===== src/rtl/reg_bus_arb.sv =====
// reg_bus_arb: two-requester round-robin arbiter in front of the MFUNC
// sub-register banks. One transaction in flight, fixed IDLE->XFER->RESP
// occupancy. addr[15:12] selects the bank, addr[11:0] is the register address.
module reg_bus_arb #(
  parameter int             NUM_SUB  = 4,
  parameter int             DW       = 32,
  parameter logic [DW-1:0]  ERR_DATA = 32'hDEAD_BEEF
) (
  input  logic                  clk,
  input  logic                  rst,
  input  logic                  m0_req,
  input  logic                  m0_we,
  input  logic [15:0]           m0_addr,
  input  logic [DW-1:0]         m0_wdata,
  output logic                  m0_gnt,
  output logic                  m0_rvalid,
  output logic [DW-1:0]         m0_rdata,
  output logic                  m0_err,
  input  logic                  m1_req,
  input  logic                  m1_we,
  input  logic [15:0]           m1_addr,
  input  logic [DW-1:0]         m1_wdata,
  output logic                  m1_gnt,
  output logic                  m1_rvalid,
  output logic [DW-1:0]         m1_rdata,
  output logic                  m1_err,
  output logic [11:0]           sub_reg_addr,
  output logic [DW-1:0]         reg_wr_data,
  output logic [NUM_SUB-1:0]    sub_wr_en,
  input  logic [NUM_SUB*DW-1:0] sub_rd_data,
  output logic                  busy
);

  localparam logic [1:0] ST_IDLE = 2'd0;
  localparam logic [1:0] ST_XFER = 2'd1;
  localparam logic [1:0] ST_RESP = 2'd2;

  logic [1:0]         state_r;
  logic               last_gnt_r;   // 0 = m0 got the last grant, 1 = m1
  logic               win_r;        // owner of the transaction in flight
  logic               we_r;
  logic [3:0]         bank_r;
  logic               mapped_r;

  logic               pick_m1_s;
  logic               start_s;
  logic               sel_we_s;
  logic [15:0]        sel_addr_s;
  logic [DW-1:0]      sel_wdata_s;
  logic               sel_mapped_s;
  logic [NUM_SUB-1:0] sel_en_s;
  logic [DW-1:0]      rd_slice_s;
  logic [DW-1:0]      rsp_data_s;

  // Pick the winner among current requesters and decode its bank select.
  always_comb begin
    pick_m1_s = 1'b0;
    if (m0_req && m1_req) begin
      pick_m1_s = ~last_gnt_r;
    end else if (m1_req) begin
      pick_m1_s = 1'b1;
    end else begin
      pick_m1_s = 1'b0;
    end

    start_s = (state_r == ST_IDLE) && (m0_req || m1_req);

    if (pick_m1_s) begin
      sel_we_s    = m1_we;
      sel_addr_s  = m1_addr;
      sel_wdata_s = m1_wdata;
    end else begin
      sel_we_s    = m0_we;
      sel_addr_s  = m0_addr;
      sel_wdata_s = m0_wdata;
    end

    sel_mapped_s = ({1'b0, sel_addr_s[15:12]} < 5'(NUM_SUB));

    for (int k = 0; k < NUM_SUB; k++) begin
      sel_en_s[k] = sel_we_s && sel_mapped_s && (sel_addr_s[15:12] == 4'(k));
    end
  end

  // Select the addressed bank's read data and form the response word.
  always_comb begin
    rd_slice_s = '0;
    for (int k = 0; k < NUM_SUB; k++) begin
      rd_slice_s = rd_slice_s | (sub_rd_data[k*DW +: DW] & {DW{bank_r == 4'(k)}});
    end

    if (we_r) begin
      rsp_data_s = '0;
    end else if (!mapped_r) begin
      rsp_data_s = ERR_DATA;
    end else begin
      rsp_data_s = rd_slice_s;
    end
  end

  // Transaction FSM and all registered outputs.
  always_ff @(posedge clk) begin
    if (rst) begin
      state_r      <= ST_IDLE;
      last_gnt_r   <= 1'b1;
      win_r        <= 1'b0;
      we_r         <= 1'b0;
      bank_r       <= 4'h0;
      mapped_r     <= 1'b0;
      m0_gnt       <= 1'b0;
      m1_gnt       <= 1'b0;
      m0_rvalid    <= 1'b0;
      m1_rvalid    <= 1'b0;
      m0_rdata     <= '0;
      m1_rdata     <= '0;
      m0_err       <= 1'b0;
      m1_err       <= 1'b0;
      sub_reg_addr <= 12'h000;
      reg_wr_data  <= '0;
      sub_wr_en    <= '0;
      busy         <= 1'b0;
    end else begin
      case (state_r)
        ST_IDLE: begin
          if (start_s) begin
            state_r      <= ST_XFER;
            last_gnt_r   <= pick_m1_s;
            win_r        <= pick_m1_s;
            we_r         <= sel_we_s;
            bank_r       <= sel_addr_s[15:12];
            mapped_r     <= sel_mapped_s;
            sub_reg_addr <= sel_addr_s[11:0];
            reg_wr_data  <= sel_wdata_s;
            sub_wr_en    <= sel_en_s;
            m0_gnt       <= ~pick_m1_s;
            m1_gnt       <= pick_m1_s;
            busy         <= 1'b1;
          end
        end
        ST_XFER: begin
          // Bank read data is sampled here, one cycle after the address was driven.
          state_r   <= ST_RESP;
          m0_gnt    <= 1'b0;
          m1_gnt    <= 1'b0;
          sub_wr_en <= '0;
          m0_rvalid <= ~win_r;
          m1_rvalid <= win_r;
          m0_rdata  <= win_r ? '0 : rsp_data_s;
          m1_rdata  <= win_r ? rsp_data_s : '0;
          m0_err    <= ~win_r & ~mapped_r;
          m1_err    <= win_r & ~mapped_r;
        end
        ST_RESP: begin
          state_r   <= ST_IDLE;
          m0_rvalid <= 1'b0;
          m1_rvalid <= 1'b0;
          m0_rdata  <= '0;
          m1_rdata  <= '0;
          m0_err    <= 1'b0;
          m1_err    <= 1'b0;
          busy      <= 1'b0;
        end
        default: begin
          state_r   <= ST_IDLE;
          m0_gnt    <= 1'b0;
          m1_gnt    <= 1'b0;
          sub_wr_en <= '0;
          m0_rvalid <= 1'b0;
          m1_rvalid <= 1'b0;
          m0_rdata  <= '0;
          m1_rdata  <= '0;
          m0_err    <= 1'b0;
          m1_err    <= 1'b0;
          busy      <= 1'b0;
        end
      endcase
    end
  end

endmodule


===== config.mk =====
export PLATFORM = ihp-sg13g2
export DESIGN_NAME = reg_bus_arb
export DESIGN_NICKNAME = d
export VERILOG_FILES = /design/src/rtl/reg_bus_arb.sv
export SDC_FILE = /design/constraint.sdc
export NUM_CORES = 1
export LEC_CHECK = 0
export BUFFER_PORTS_ARGS = -buffer_cell sg13g2_buf_2
export CAP_MARGIN = 20
export CORE_MARGIN = 17
export CORE_UTILIZATION = 40
export CTS_BUF_LIST = sg13g2_buf_16
export CTS_CLUSTER_SIZE = 8
export DETAILED_ROUTE_END_ITERATION = 12
export GPL_TIMING_DRIVEN = 1
export PLACE_DENSITY = 0.85
export SLEW_MARGIN = 0
export SYNTH_ARGS = -nofsm -noshare
export SYNTH_HDL_FRONTEND = slang
export SYNTH_SLANG_ARGS = --single-unit

===== constraint.sdc =====
create_clock -name clk -period 1.13 [get_ports clk]
set_input_delay 0.113 -clock clk [delete_from_list [all_inputs] [get_ports clk]]
set_output_delay 0.113 -clock clk [all_outputs]
set_load 0.05 [all_outputs]

==> results.ini, run 1 <==
[timing]
drv_fanout=1
worstMarginPinSlew_ns=0.2743
whs_ns=0.09305
finalHoldViolCount=0
fin_crit_sh_pct=100.6
clock_skew_ns=0.007839
period_needed_ns=1.137
fmax_mhz=879.9
setup_viol=2
relSlewSlack_pct=89.06
setup_ws_ns=-0.006553
rsz0062_at_grt=true
slew_violations=0

[worst_setup_path]
arrival_ns=1.28
reg2reg_from=bank_r[1]$_SDFFE_PP0P_
crit_fanout=5
r2r_slack_ns=-0.007
cp-start-kind=flip-flop
r2r_cells=6
cp.required_ns=1.27
critPathKind=flip-flop to flip-flop
r2r-end=m0_rdata[28]$_SDFFE_PP0N_
cp-end-kind=flip-flop

[global_routing]
grt_overflow_total=0
track_usage_pct=10.71
antenna_found_initial=0
grt_max_degree=17
grt_first_pass_wirelength_microns=52720
grt_pass1_vias=7377

[die]
placementRows=45
die_w_microns=207.9
die-area_sq_um=43210
initial_core_util_pct=41.03
core_sq_um=29470
pin_count=349
dieHeight_microns=207.9
num_tap_cells=0

[route]
ant_nets=0
drtPass1Iterations=6
wire_per_inst_microns=28.26
via_per_inst=5.523
route.vias.total=7230
drt_iter0_markers=365
route.detailed.drc=0
drt_wl_total_microns=36990

[power_and_ir_drop]
swShare_pct=20.46
combPwrFrac_pct=13.7
power.total_uw=17400
clkPwrFrac_pct=48.0
p_int_uw=13840
vdd_drop_max_uv=16510
leakage_uw=0.8147
cellPowerDensity_nw_per_um2=898.6
seq_power_share_pct=38.3
switchingPower_uw=3560

[synth]
synth-simple-area-share_pct=16.18
yosysSeqAreaShare_pct=52.27
syn_area_per_cell_sq_um=16.94
synth_cell_types=28
synth_seq_cells=129
synth.top_cell.area_share_pct=52.27
ys_top_cells_by_count=129 x dfrbpq_1, 104 x nand2_1, 79 x a21oi_1
ys_warn_count=1
synth_area_leaders=dfrbpq_1 52%, nand2_1 6.2%, a22oi_1 6.0%, a21oi_1 5.9%, mux2_1 5.1%
synth_flop_cell=dfrbpq_1
yosysMostFrequentCell=dfrbpq_1
synth_comb_area_leader=compound AO/OA/AOI/OAI gates
synth_compound_area_share_pct=19.70
syn_area_sq_um=12090
synth_xor_area_share_pct=0
syn-instance-count=714
muxShareOfSynthArea_pct=6.993
yosys.area.top_type=dfrbpq_1

[place]
io_buffer_count=348
routabilityCongestion=0.6021
hpwl_microns=28990
dpl_cell_area_sq_um=16770

[outcome]
violations=max-fanout violations, negative setup slack
outcome=finished, violations left

[clock_network]
clkLatencyLatePin_ns=0.29
cts-root-buf=buf_16
cts_buffers=49
htree_levels=5
cts_tree=built
clockBufferDepth=3
cts.sinks=129
clk_transition_reported_paths_ns=0.02

[finish]
nFillCells=1373
regArea_sq_um=6325
fin_area_sq_um=19370
drive_gt1_share_pct=36.29
final_util_pct=65.70
diodes=0
multi_input_area_sq_um=5247
syn_to_final_growth_pct=60.14
nets=1540

[worst_hold_path]
worstHoldStart=sub_rd_data[22]
hold_end=m0_rdata[22]$_SDFFE_PP0N_
min_path_cells=3
holdCritPathClass=primary input to flip-flop

[flow_run]
maxCapViolCount=0

-- timing repair --
| action | 4_1_cts | 5_1_grt |
|---|---|---|
| setup buffers | 1 | 22 |
| hold buffers | 0 | 0 |
| pin swaps | 2 | 22 |
| hold endpoints to repair | 0 | 0 |
| setup endpoints to repair | 34 | 103 |
| resized for setup | 11 | 35 |
-- routing by layer --
metal | track usage, % | wire length (microns) | part of all wire [%]
Metal2 | 25.96 | 18380 | 50
Metal3 | 17.65 | 17000 | 46
Metal4 | 0.07194 | 1603 | 4.3
Metal5 | 0 | 9 | 0.024
-- power groups by stage --
stage / Sequential (uW) / Clock, uW / Combinational (uW)
6_report: 6670 / 8350 / 2380
5_1_grt: 6690 / 8650 / 2550
4_1_cts: 6660 / 8390 / 2250
3_5_place_dp: 6700 / 0 / 2220
3_3_place_gp: 6680 / 0 / 2180
2_1_floorplan: 7070 / 0 / 942
-- per-stage QoR --
stage | worst slack [ns] | cells | TNS, ns
global route | -0.08868 | 1309 | -0.7199
finish | -0.006553 | 1309 | -0.01082
detailed placement | -0.04897 | 1237 | -0.2454
CTS | 0.001791 | 1288 | 0
floorplan | 0.06403 | 842 | 0
global placement | -0.01254 | 1237 | -0.01254
-- registers in the layout (all words and copies together) (netlist names) --
signal	flops
m0_err	1
m0_rdata	32
m1_rdata	32
m0_rvalid	1
mapped_r	1
sub_reg_addr	12
m1_rvalid	1
reg_wr_data	32
we_r	1
busy	1
win_r	1
bank_r	4
m1_err	1
state_r	2
sub_wr_en	4
m1_gnt	1
last_gnt_r	1
m0_gnt	1
-- critical path, stage by stage (launching register included) --
cell	delay, ns
dfrbpq_2	0.23
buf_2	0.12
mux2_1	0.17
nand2_1	0.04
o21ai_1	0.06
a221oi_1	0.24
o21ai_1	0.13
-- cell type report --
class                   count  share of cell area (%)
repair buffers            482                   23.71
clock inverters             1                 0.02811
multi-input cells         513                   27.10
flip-flops and latches    129                   32.66
clock buffers              49                   11.48
inverters                   6                  0.1874
tie cells                 129                   4.835
-- cells in the final DEF (no fill, tap or decap), drive strengths merged --
cell,n
dfrbpq,129
nor3,10
tiehi,129
nand2,106
o21ai,60
a21o,23
and2,28
nand3,1
nor2b,5
a21oi,79
mux2,34
or2,2
a22oi,67
mux4,6
and4,2
nand2b,53
buf,531
a221oi,7
or3,1
inv,7
nor2,28
nand4,1
-- worst max-delay path by stage --
stage / endpoint / cells past startpoint / slack, ns / startpoint
floorplan: m1_rdata[13]$_SDFFE_PP0N_ / 6 / 0.06 / bank_r[1]$_SDFFE_PP0P_
global placement: bank_r[1]$_SDFFE_PP0P_ / 5 / -0.01 / state_r[0]$_SDFFE_PP0P_
detailed placement: m0_rdata[7]$_SDFFE_PP0N_ / 6 / -0.05 / bank_r[1]$_SDFFE_PP0P_
CTS: reg_wr_data[15]$_SDFFE_PP0P_ / 7 / 0.002 / last_gnt_r$_SDFFE_PP1P_
global route: m0_rdata[28]$_SDFFE_PP0N_ / 6 / -0.09 / bank_r[1]$_SDFFE_PP0P_
finish: m0_rdata[28]$_SDFFE_PP0N_ / 6 / -0.007 / bank_r[1]$_SDFFE_PP0P_
-- logic make-up after synthesis --
| logic type | Yosys count |
|---|---|
| AO/OA/AOI/OAI | 236 |
| buffers and inverters | 71 |
| flip-flops | 129 |
| multiplexers | 40 |
| other | 1 |
| AND/OR/NAND/NOR | 237 |
Power figures use the tool's default switching activity.
==> run 2, diff against run 1 <==
--- a/config.mk
+++ b/config.mk
@@ -14,6 +14,7 @@
 export DETAILED_ROUTE_END_ITERATION = 12
 export GPL_TIMING_DRIVEN = 1
 export PLACE_DENSITY = 0.85
+export SETUP_SLACK_MARGIN = 0.5
 export SLEW_MARGIN = 0
 export SYNTH_ARGS = -nofsm -noshare
 export SYNTH_HDL_FRONTEND = slang
==> results.ini, run 2 (same netlist as run 1, synthesis figures left out) <==
[outcome]
outcome=finished, violations left
violations=max-fanout violations, negative setup slack

[route]
route.detailed.drc=0  ; unchanged
wire_per_inst_microns=38.27  ; +35%
drt_wl_total_microns=56450  ; +53%
via_per_inst=6.382  ; +16%
drtPass1Iterations=5  ; -1
drt_iter0_markers=920  ; +150%
ant_nets=0  ; unchanged
route.vias.total=9413  ; +30%

[power_and_ir_drop]
power.total_uw=19140  ; +10%
cellPowerDensity_nw_per_um2=781.0  ; -13%
vdd_drop_max_uv=18720  ; +13%
leakage_uw=0.6821  ; -16%

[die]
die-area_sq_um=43210  ; unchanged
pin_count=349  ; unchanged
die_w_microns=207.9  ; unchanged
dieHeight_microns=207.9  ; unchanged
num_tap_cells=0  ; unchanged
core_sq_um=29470  ; unchanged
initial_core_util_pct=41.03  ; unchanged
placementRows=45  ; unchanged

[clock_network]
cts_tree=built
clk_transition_reported_paths_ns=0.02  ; about the same
htree_levels=5  ; unchanged
cts_buffers=49  ; unchanged
cts-root-buf=buf_16
clockBufferDepth=3  ; unchanged
clkLatencyLatePin_ns=0.29  ; about the same
ctsHoldBuffers=0  ; unchanged
cts.sinks=129  ; unchanged

[timing]
rsz0062_at_grt=true
fmax_mhz=833.2  ; -5.3%
finalHoldViolCount=0  ; unchanged
worstMarginPinSlew_ns=0.3053  ; +0.03097 ns
drv_fanout=1  ; unchanged
tns_ns=-1.251  ; -1.240 ns
fin_crit_sh_pct=106.2  ; +5.6 points
setup_viol=41  ; +39
clock_skew_ns=0.01097  ; +0.003134 ns
period_needed_ns=1.200  ; +0.06363 ns
setup_ws_ns=-0.07018  ; -0.06363 ns
relSlewSlack_pct=87.82  ; -1.2 points
slew_violations=0  ; unchanged

[worst_setup_path]
crit_chain=nor3_2 > nor2b_2 > buf_2 > a21oi_1 > o21ai_1
slowest_delay_ns=0.20  ; -0.04 ns
critPathKind=flip-flop to flip-flop
cp_top_family=simple AND/OR/NAND/NOR gates
cp-start-kind=flip-flop
cp.required_ns=1.26  ; about the same
cp-end-kind=flip-flop
crit_buf_inv=1  ; unchanged
slowest_stage=dfrbpq_2
crit_fanout=8  ; +3
arrival_ns=1.33  ; +0.05 ns

[place]
hpwl_microns=28960  ; -0.11%
dpl_cell_area_sq_um=16790  ; +0.11%
dp_cells=1237  ; unchanged
pre_cts_slack_ns=-0.06283  ; -0.01387 ns
io_buffer_count=348  ; unchanged
routabilityCongestion=0.6200  ; +3.0%

[finish]
top_regs=m0_rdata x32, m1_rdata x32, reg_wr_data x32
drive_gt1_share_pct=52.68  ; +16 points
fin_cells=1475  ; +13%
final_common_cell=buf_2
fin_area_sq_um=24510  ; +27%
final_cell_mix=260 x buf_2, 179 x buf_1, 167 x buf_8
nets=1704  ; +11%
nFillCells=815  ; -41%
syn_to_final_growth_pct=102.7
diodes=0  ; unchanged

[global_routing]
grt_pass1_vias=8426  ; +14%
antenna_found_initial=0  ; unchanged
track_usage_pct=14.15  ; +3.4 points
grt_max_degree=17  ; unchanged
grt_overflow_total=0  ; unchanged
grt_first_pass_wirelength_microns=67740  ; +28%

[worst_hold_path]
holdCritPathClass=primary input to flip-flop

[flow_run]
maxCapViolCount=0  ; unchanged

==> run 2: changes by cell type in the layout (fill, tap and decap cells not counted), moves of 6 or more <==
cell | previous run | this run
buf_16 | 50 | 75
nor2_1 | 26 | 18
dfrbpq_1 | 126 | 2
buf_4 | 8 | 14
buf_1 | 83 | 179
buf_8 | 20 | 167
nand2_1 | 104 | 65
a21oi_1 | 72 | 20
nor2_2 | 2 | 10
nand2_2 | 2 | 41
a21oi_2 | 7 | 59
buf_2 | 370 | 260
dfrbpq_2 | 3 | 127
==> run 2: cell type report <==
class | instances | area [sq um] | area share (%)
repair buffers | 646 | 8979 | 36.63
flip-flops and latches | 129 | 6550 | 26.72
multi-input cells | 513 | 5761 | 23.50
clock buffers | 49 | 2223 | 9.068
tie cells | 129 | 936.2 | 3.820
inverters | 6 | 45.36 | 0.1851
clock inverters | 3 | 16.33 | 0.06662
==> run 2: metrics by stage <==
stage,hold slack [ns],util (%)
finish,0.08605,83.16
global route,0.07188,83.16
CTS,0.07092,77.21
detailed placement,0.2765,56.97
global placement,0.2709,56.94
floorplan,0.2843,-
==> run 2: worst paths after layout <==
| path | startpoint | endpoint | slack (ns) | cells past startpoint |
|---|---|---|---|---|
| worst max-delay path | bank_r[2]$_SDFFE_PP0P_ | m1_rdata[22]$_SDFFE_PP0N_ | -0.07 | 5 |
| worst min-delay path | sub_rd_data[8] | m1_rdata[8]$_SDFFE_PP0N_ | 0.09 | 3 |
| worst max register to register | bank_r[2]$_SDFFE_PP0P_ | m1_rdata[22]$_SDFFE_PP0N_ | -0.07 | 5 |
| worst min register to register | m0_rdata[12]$_SDFFE_PP0N_ | m0_rdata[12]$_SDFFE_PP0N_ | 0.30 | 2 |
==> run 2: repair_timing <==
action / CTS / global route
setup buffers: 107 / 79
setup endpoints to repair: 248 / 248
pin swaps: 115 / 86
resized for setup: 479 / 164
==> run 2: layer usage <==
layer,routed length [microns],global-route usage (%),up-vias,part of all wire (%)
Metal1,-,-,4019,-
Metal2,27600,37.25,4488,49
Metal3,21810,19.85,884,39
Metal4,6948,1.572,22,12
Metal5,85,0,-,0.15
==> run 2: tightest hold or removal path, stage by stage <==
cell and delay (ns):
buf_2 0.07, a21oi_2 0.08, o21ai_1 0.07
==> run 2: power by group <==
group / switching, uW / total [uW] / internal (uW)
Clock: 2270 / 8550 / 6280
Combinational: 1850 / 3780 / 1920
Sequential: 178 / 6810 / 6630
Total: 4300 / 19100 / 14800
==> run 3, diff against run 2 <==
--- a/config.mk
+++ b/config.mk
@@ -15,6 +15,7 @@
 export GPL_TIMING_DRIVEN = 1
 export PLACE_DENSITY = 0.85
 export SETUP_SLACK_MARGIN = 0.5
+export SKIP_LAST_GASP = 1
 export SLEW_MARGIN = 0
 export SYNTH_ARGS = -nofsm -noshare
 export SYNTH_HDL_FRONTEND = slang
==> results.ini, run 3 (same netlist as run 1, synthesis figures left out) <==
[die]
dieHeight_microns=207.9  ; unchanged
die_w_microns=207.9  ; unchanged
placementRows=45  ; unchanged
core_sq_um=29470  ; unchanged
die-area_sq_um=43210  ; unchanged
pin_count=349  ; unchanged
initial_core_util_pct=41.03  ; unchanged
num_tap_cells=0  ; unchanged

[clock_network]
cts_buffers=49  ; unchanged
cts.sinks=129  ; unchanged
htree_levels=5  ; unchanged
cts_tree=built
clkLatencyLatePin_ns=0.29  ; about the same
cts-root-buf=buf_16
clk_transition_reported_paths_ns=0.02  ; about the same
clockBufferDepth=3  ; unchanged
ctsHoldBuffers=0  ; unchanged

[timing]
slew_violations=0  ; unchanged
rsz0062_at_grt=true
fmax_mhz=781.6  ; -6.2%
drv_fanout=1  ; unchanged
fin_crit_sh_pct=113.2  ; +7.0 points
relSlewSlack_pct=88.90  ; +1.1 points
setup_ws_ns=-0.1494  ; -0.07919 ns
setup_viol=50  ; +22%
worstMarginPinSlew_ns=0.2782  ; -0.02708 ns
finalHoldViolCount=0  ; unchanged
period_needed_ns=1.279  ; +0.07919 ns
whs_ns=0.08967  ; +0.003614 ns
tns_ns=-2.508  ; -1.257 ns
clock_skew_ns=0.009523  ; -0.001449 ns

[worst_setup_path]
crit_chain=buf_8 > mux2_1 > a22oi_1 > inv_1 > a221oi_1 > buf_2 > o21ai_1
cp-start-kind=flip-flop
r2r_slack_ns=-0.15  ; -0.08 ns
cp-end-kind=flip-flop
cp.required_ns=1.29  ; +0.03 ns
crit_fanout=7  ; -1
arrival_ns=1.44  ; +0.11 ns
critPathKind=flip-flop to flip-flop
slowest_delay_ns=0.23  ; +0.03 ns
slowest_stage=dfrbpq_2

[route]
route.vias.total=9487  ; +0.79%
route.detailed.drc=0  ; unchanged
ant_nets=0  ; unchanged
drtPass1Iterations=5  ; unchanged
drt_iter0_markers=899  ; -2.3%
via_per_inst=6.432  ; +0.79%
wire_per_inst_microns=38.42  ; +0.40%
drt_wl_total_microns=56670  ; +0.40%

[finish]
fin_area_sq_um=24350  ; -0.66%
syn_to_final_growth_pct=101.3
final_cell_mix=261 x buf_2, 179 x buf_1, 169 x buf_8
final_common_cell=buf_2
top_regs=m0_rdata x32, m1_rdata x32, reg_wr_data x32
nets=1704  ; unchanged
drive_gt1_share_pct=51.12  ; -1.6 points
regArea_sq_um=6550  ; unchanged
multi_input_area_sq_um=5648  ; -2.0%
diodes=0  ; unchanged
nFillCells=829  ; +1.7%

[place]
routabilityCongestion=0.6200  ; unchanged
dpl_cell_area_sq_um=16790  ; unchanged
hpwl_microns=28960  ; unchanged
io_buffer_count=348  ; unchanged

[global_routing]
grt_pass1_vias=8426  ; unchanged
grt_overflow_total=0  ; unchanged
grt_max_degree=17  ; unchanged
track_usage_pct=14.15  ; unchanged
grt_first_pass_wirelength_microns=67740  ; unchanged
antenna_found_initial=0  ; unchanged

[power_and_ir_drop]
vdd_drop_max_uv=24300  ; +30%
leakage_uw=0.6897  ; +1.1%
power.total_uw=19090  ; -0.29%
cellPowerDensity_nw_per_um2=783.9  ; +0.37%

[worst_hold_path]
holdCritPathClass=primary input to flip-flop

[outcome]
outcome=finished, violations left
violations=max-fanout violations, negative setup slack

[flow_run]
maxCapViolCount=0  ; unchanged

-- run 3: cell types whose count changed in the layout (fill, tap and decap cells not counted) --
| cell | before | now |
|---|---|---|
| buf_4 | 14 | 13 |
| buf_2 | 260 | 261 |
| buf_8 | 167 | 169 |
| a21oi_2 | 59 | 51 |
| buf_16 | 75 | 73 |
| nand2_1 | 65 | 76 |
| a21oi_1 | 20 | 28 |
| nor3_1 | 2 | 6 |
| nand2_2 | 41 | 30 |
| nor3_2 | 8 | 4 |
-- run 3: path summary, 6_finish.rpt --
| kind | endpoint | from | cells past startpoint |
|---|---|---|---|
| setup / recovery | m0_rdata[6]$_SDFFE_PP0N_ | bank_r[1]$_SDFFE_PP0P_ | 7 |
| hold reg to reg | m0_rdata[12]$_SDFFE_PP0N_ | m0_rdata[12]$_SDFFE_PP0N_ | 2 |
| hold / removal | m1_rdata[24]$_SDFFE_PP0N_ | sub_rd_data[24] | 3 |
| setup reg to reg | m0_rdata[6]$_SDFFE_PP0N_ | bank_r[1]$_SDFFE_PP0P_ | 7 |
-- run 3: worst max-delay path: cells and delay by family (launching register included) --
family,cells,cell delay [ns]
AO/OA/AOI/OAI,3,0.39
buffers and inverters,3,0.35
flip-flops,1,0.23
multiplexers,1,0.17
-- run 3: final cells by class --
class	count	share of cell area [%]
clock buffer	49	9.128
tie	129	3.845
multi-input combinational	513	23.20
clock inverter	3	0.06706
timing repair buffer	646	36.68
inverter	6	0.1863
sequential	129	26.90
-- run 3: what timing repair did --
action	in CTS	in global routing
pin swaps	115	77
endpoints found under the setup margin	248	248
setup buffers	107	79
gates resized for setup	479	138
-- run 3: metrics by stage --
step                      setup slack, ns  std cells  util, %
after detailed placement         -0.06283       1237    56.97
after CTS                         0.08477       1396    77.21
final                             -0.1494       1475    82.61
after floorplan                    0.1416        842        -
after global routing              -0.1650       1475    82.61
after global placement           0.009491       1236    56.94
-- run 3: metal layers --
| layer | global-route usage, % | routed length [microns] | vias to the layer above |
|---|---|---|---|
| Metal5 | 0 | 104 | - |
| Metal4 | 1.572 | 8136 | 34 |
| Metal3 | 19.85 | 21730 | 893 |
| Metal2 | 37.25 | 26700 | 4547 |
| Metal1 | - | - | 4013 |
-- run 3: report_power, final --
part | internal [uW] | switching (uW)
Combinational | 1900 | 1840
Clock | 6280 | 2250
Sequential | 6630 | 173
Total | 14800 | 4270
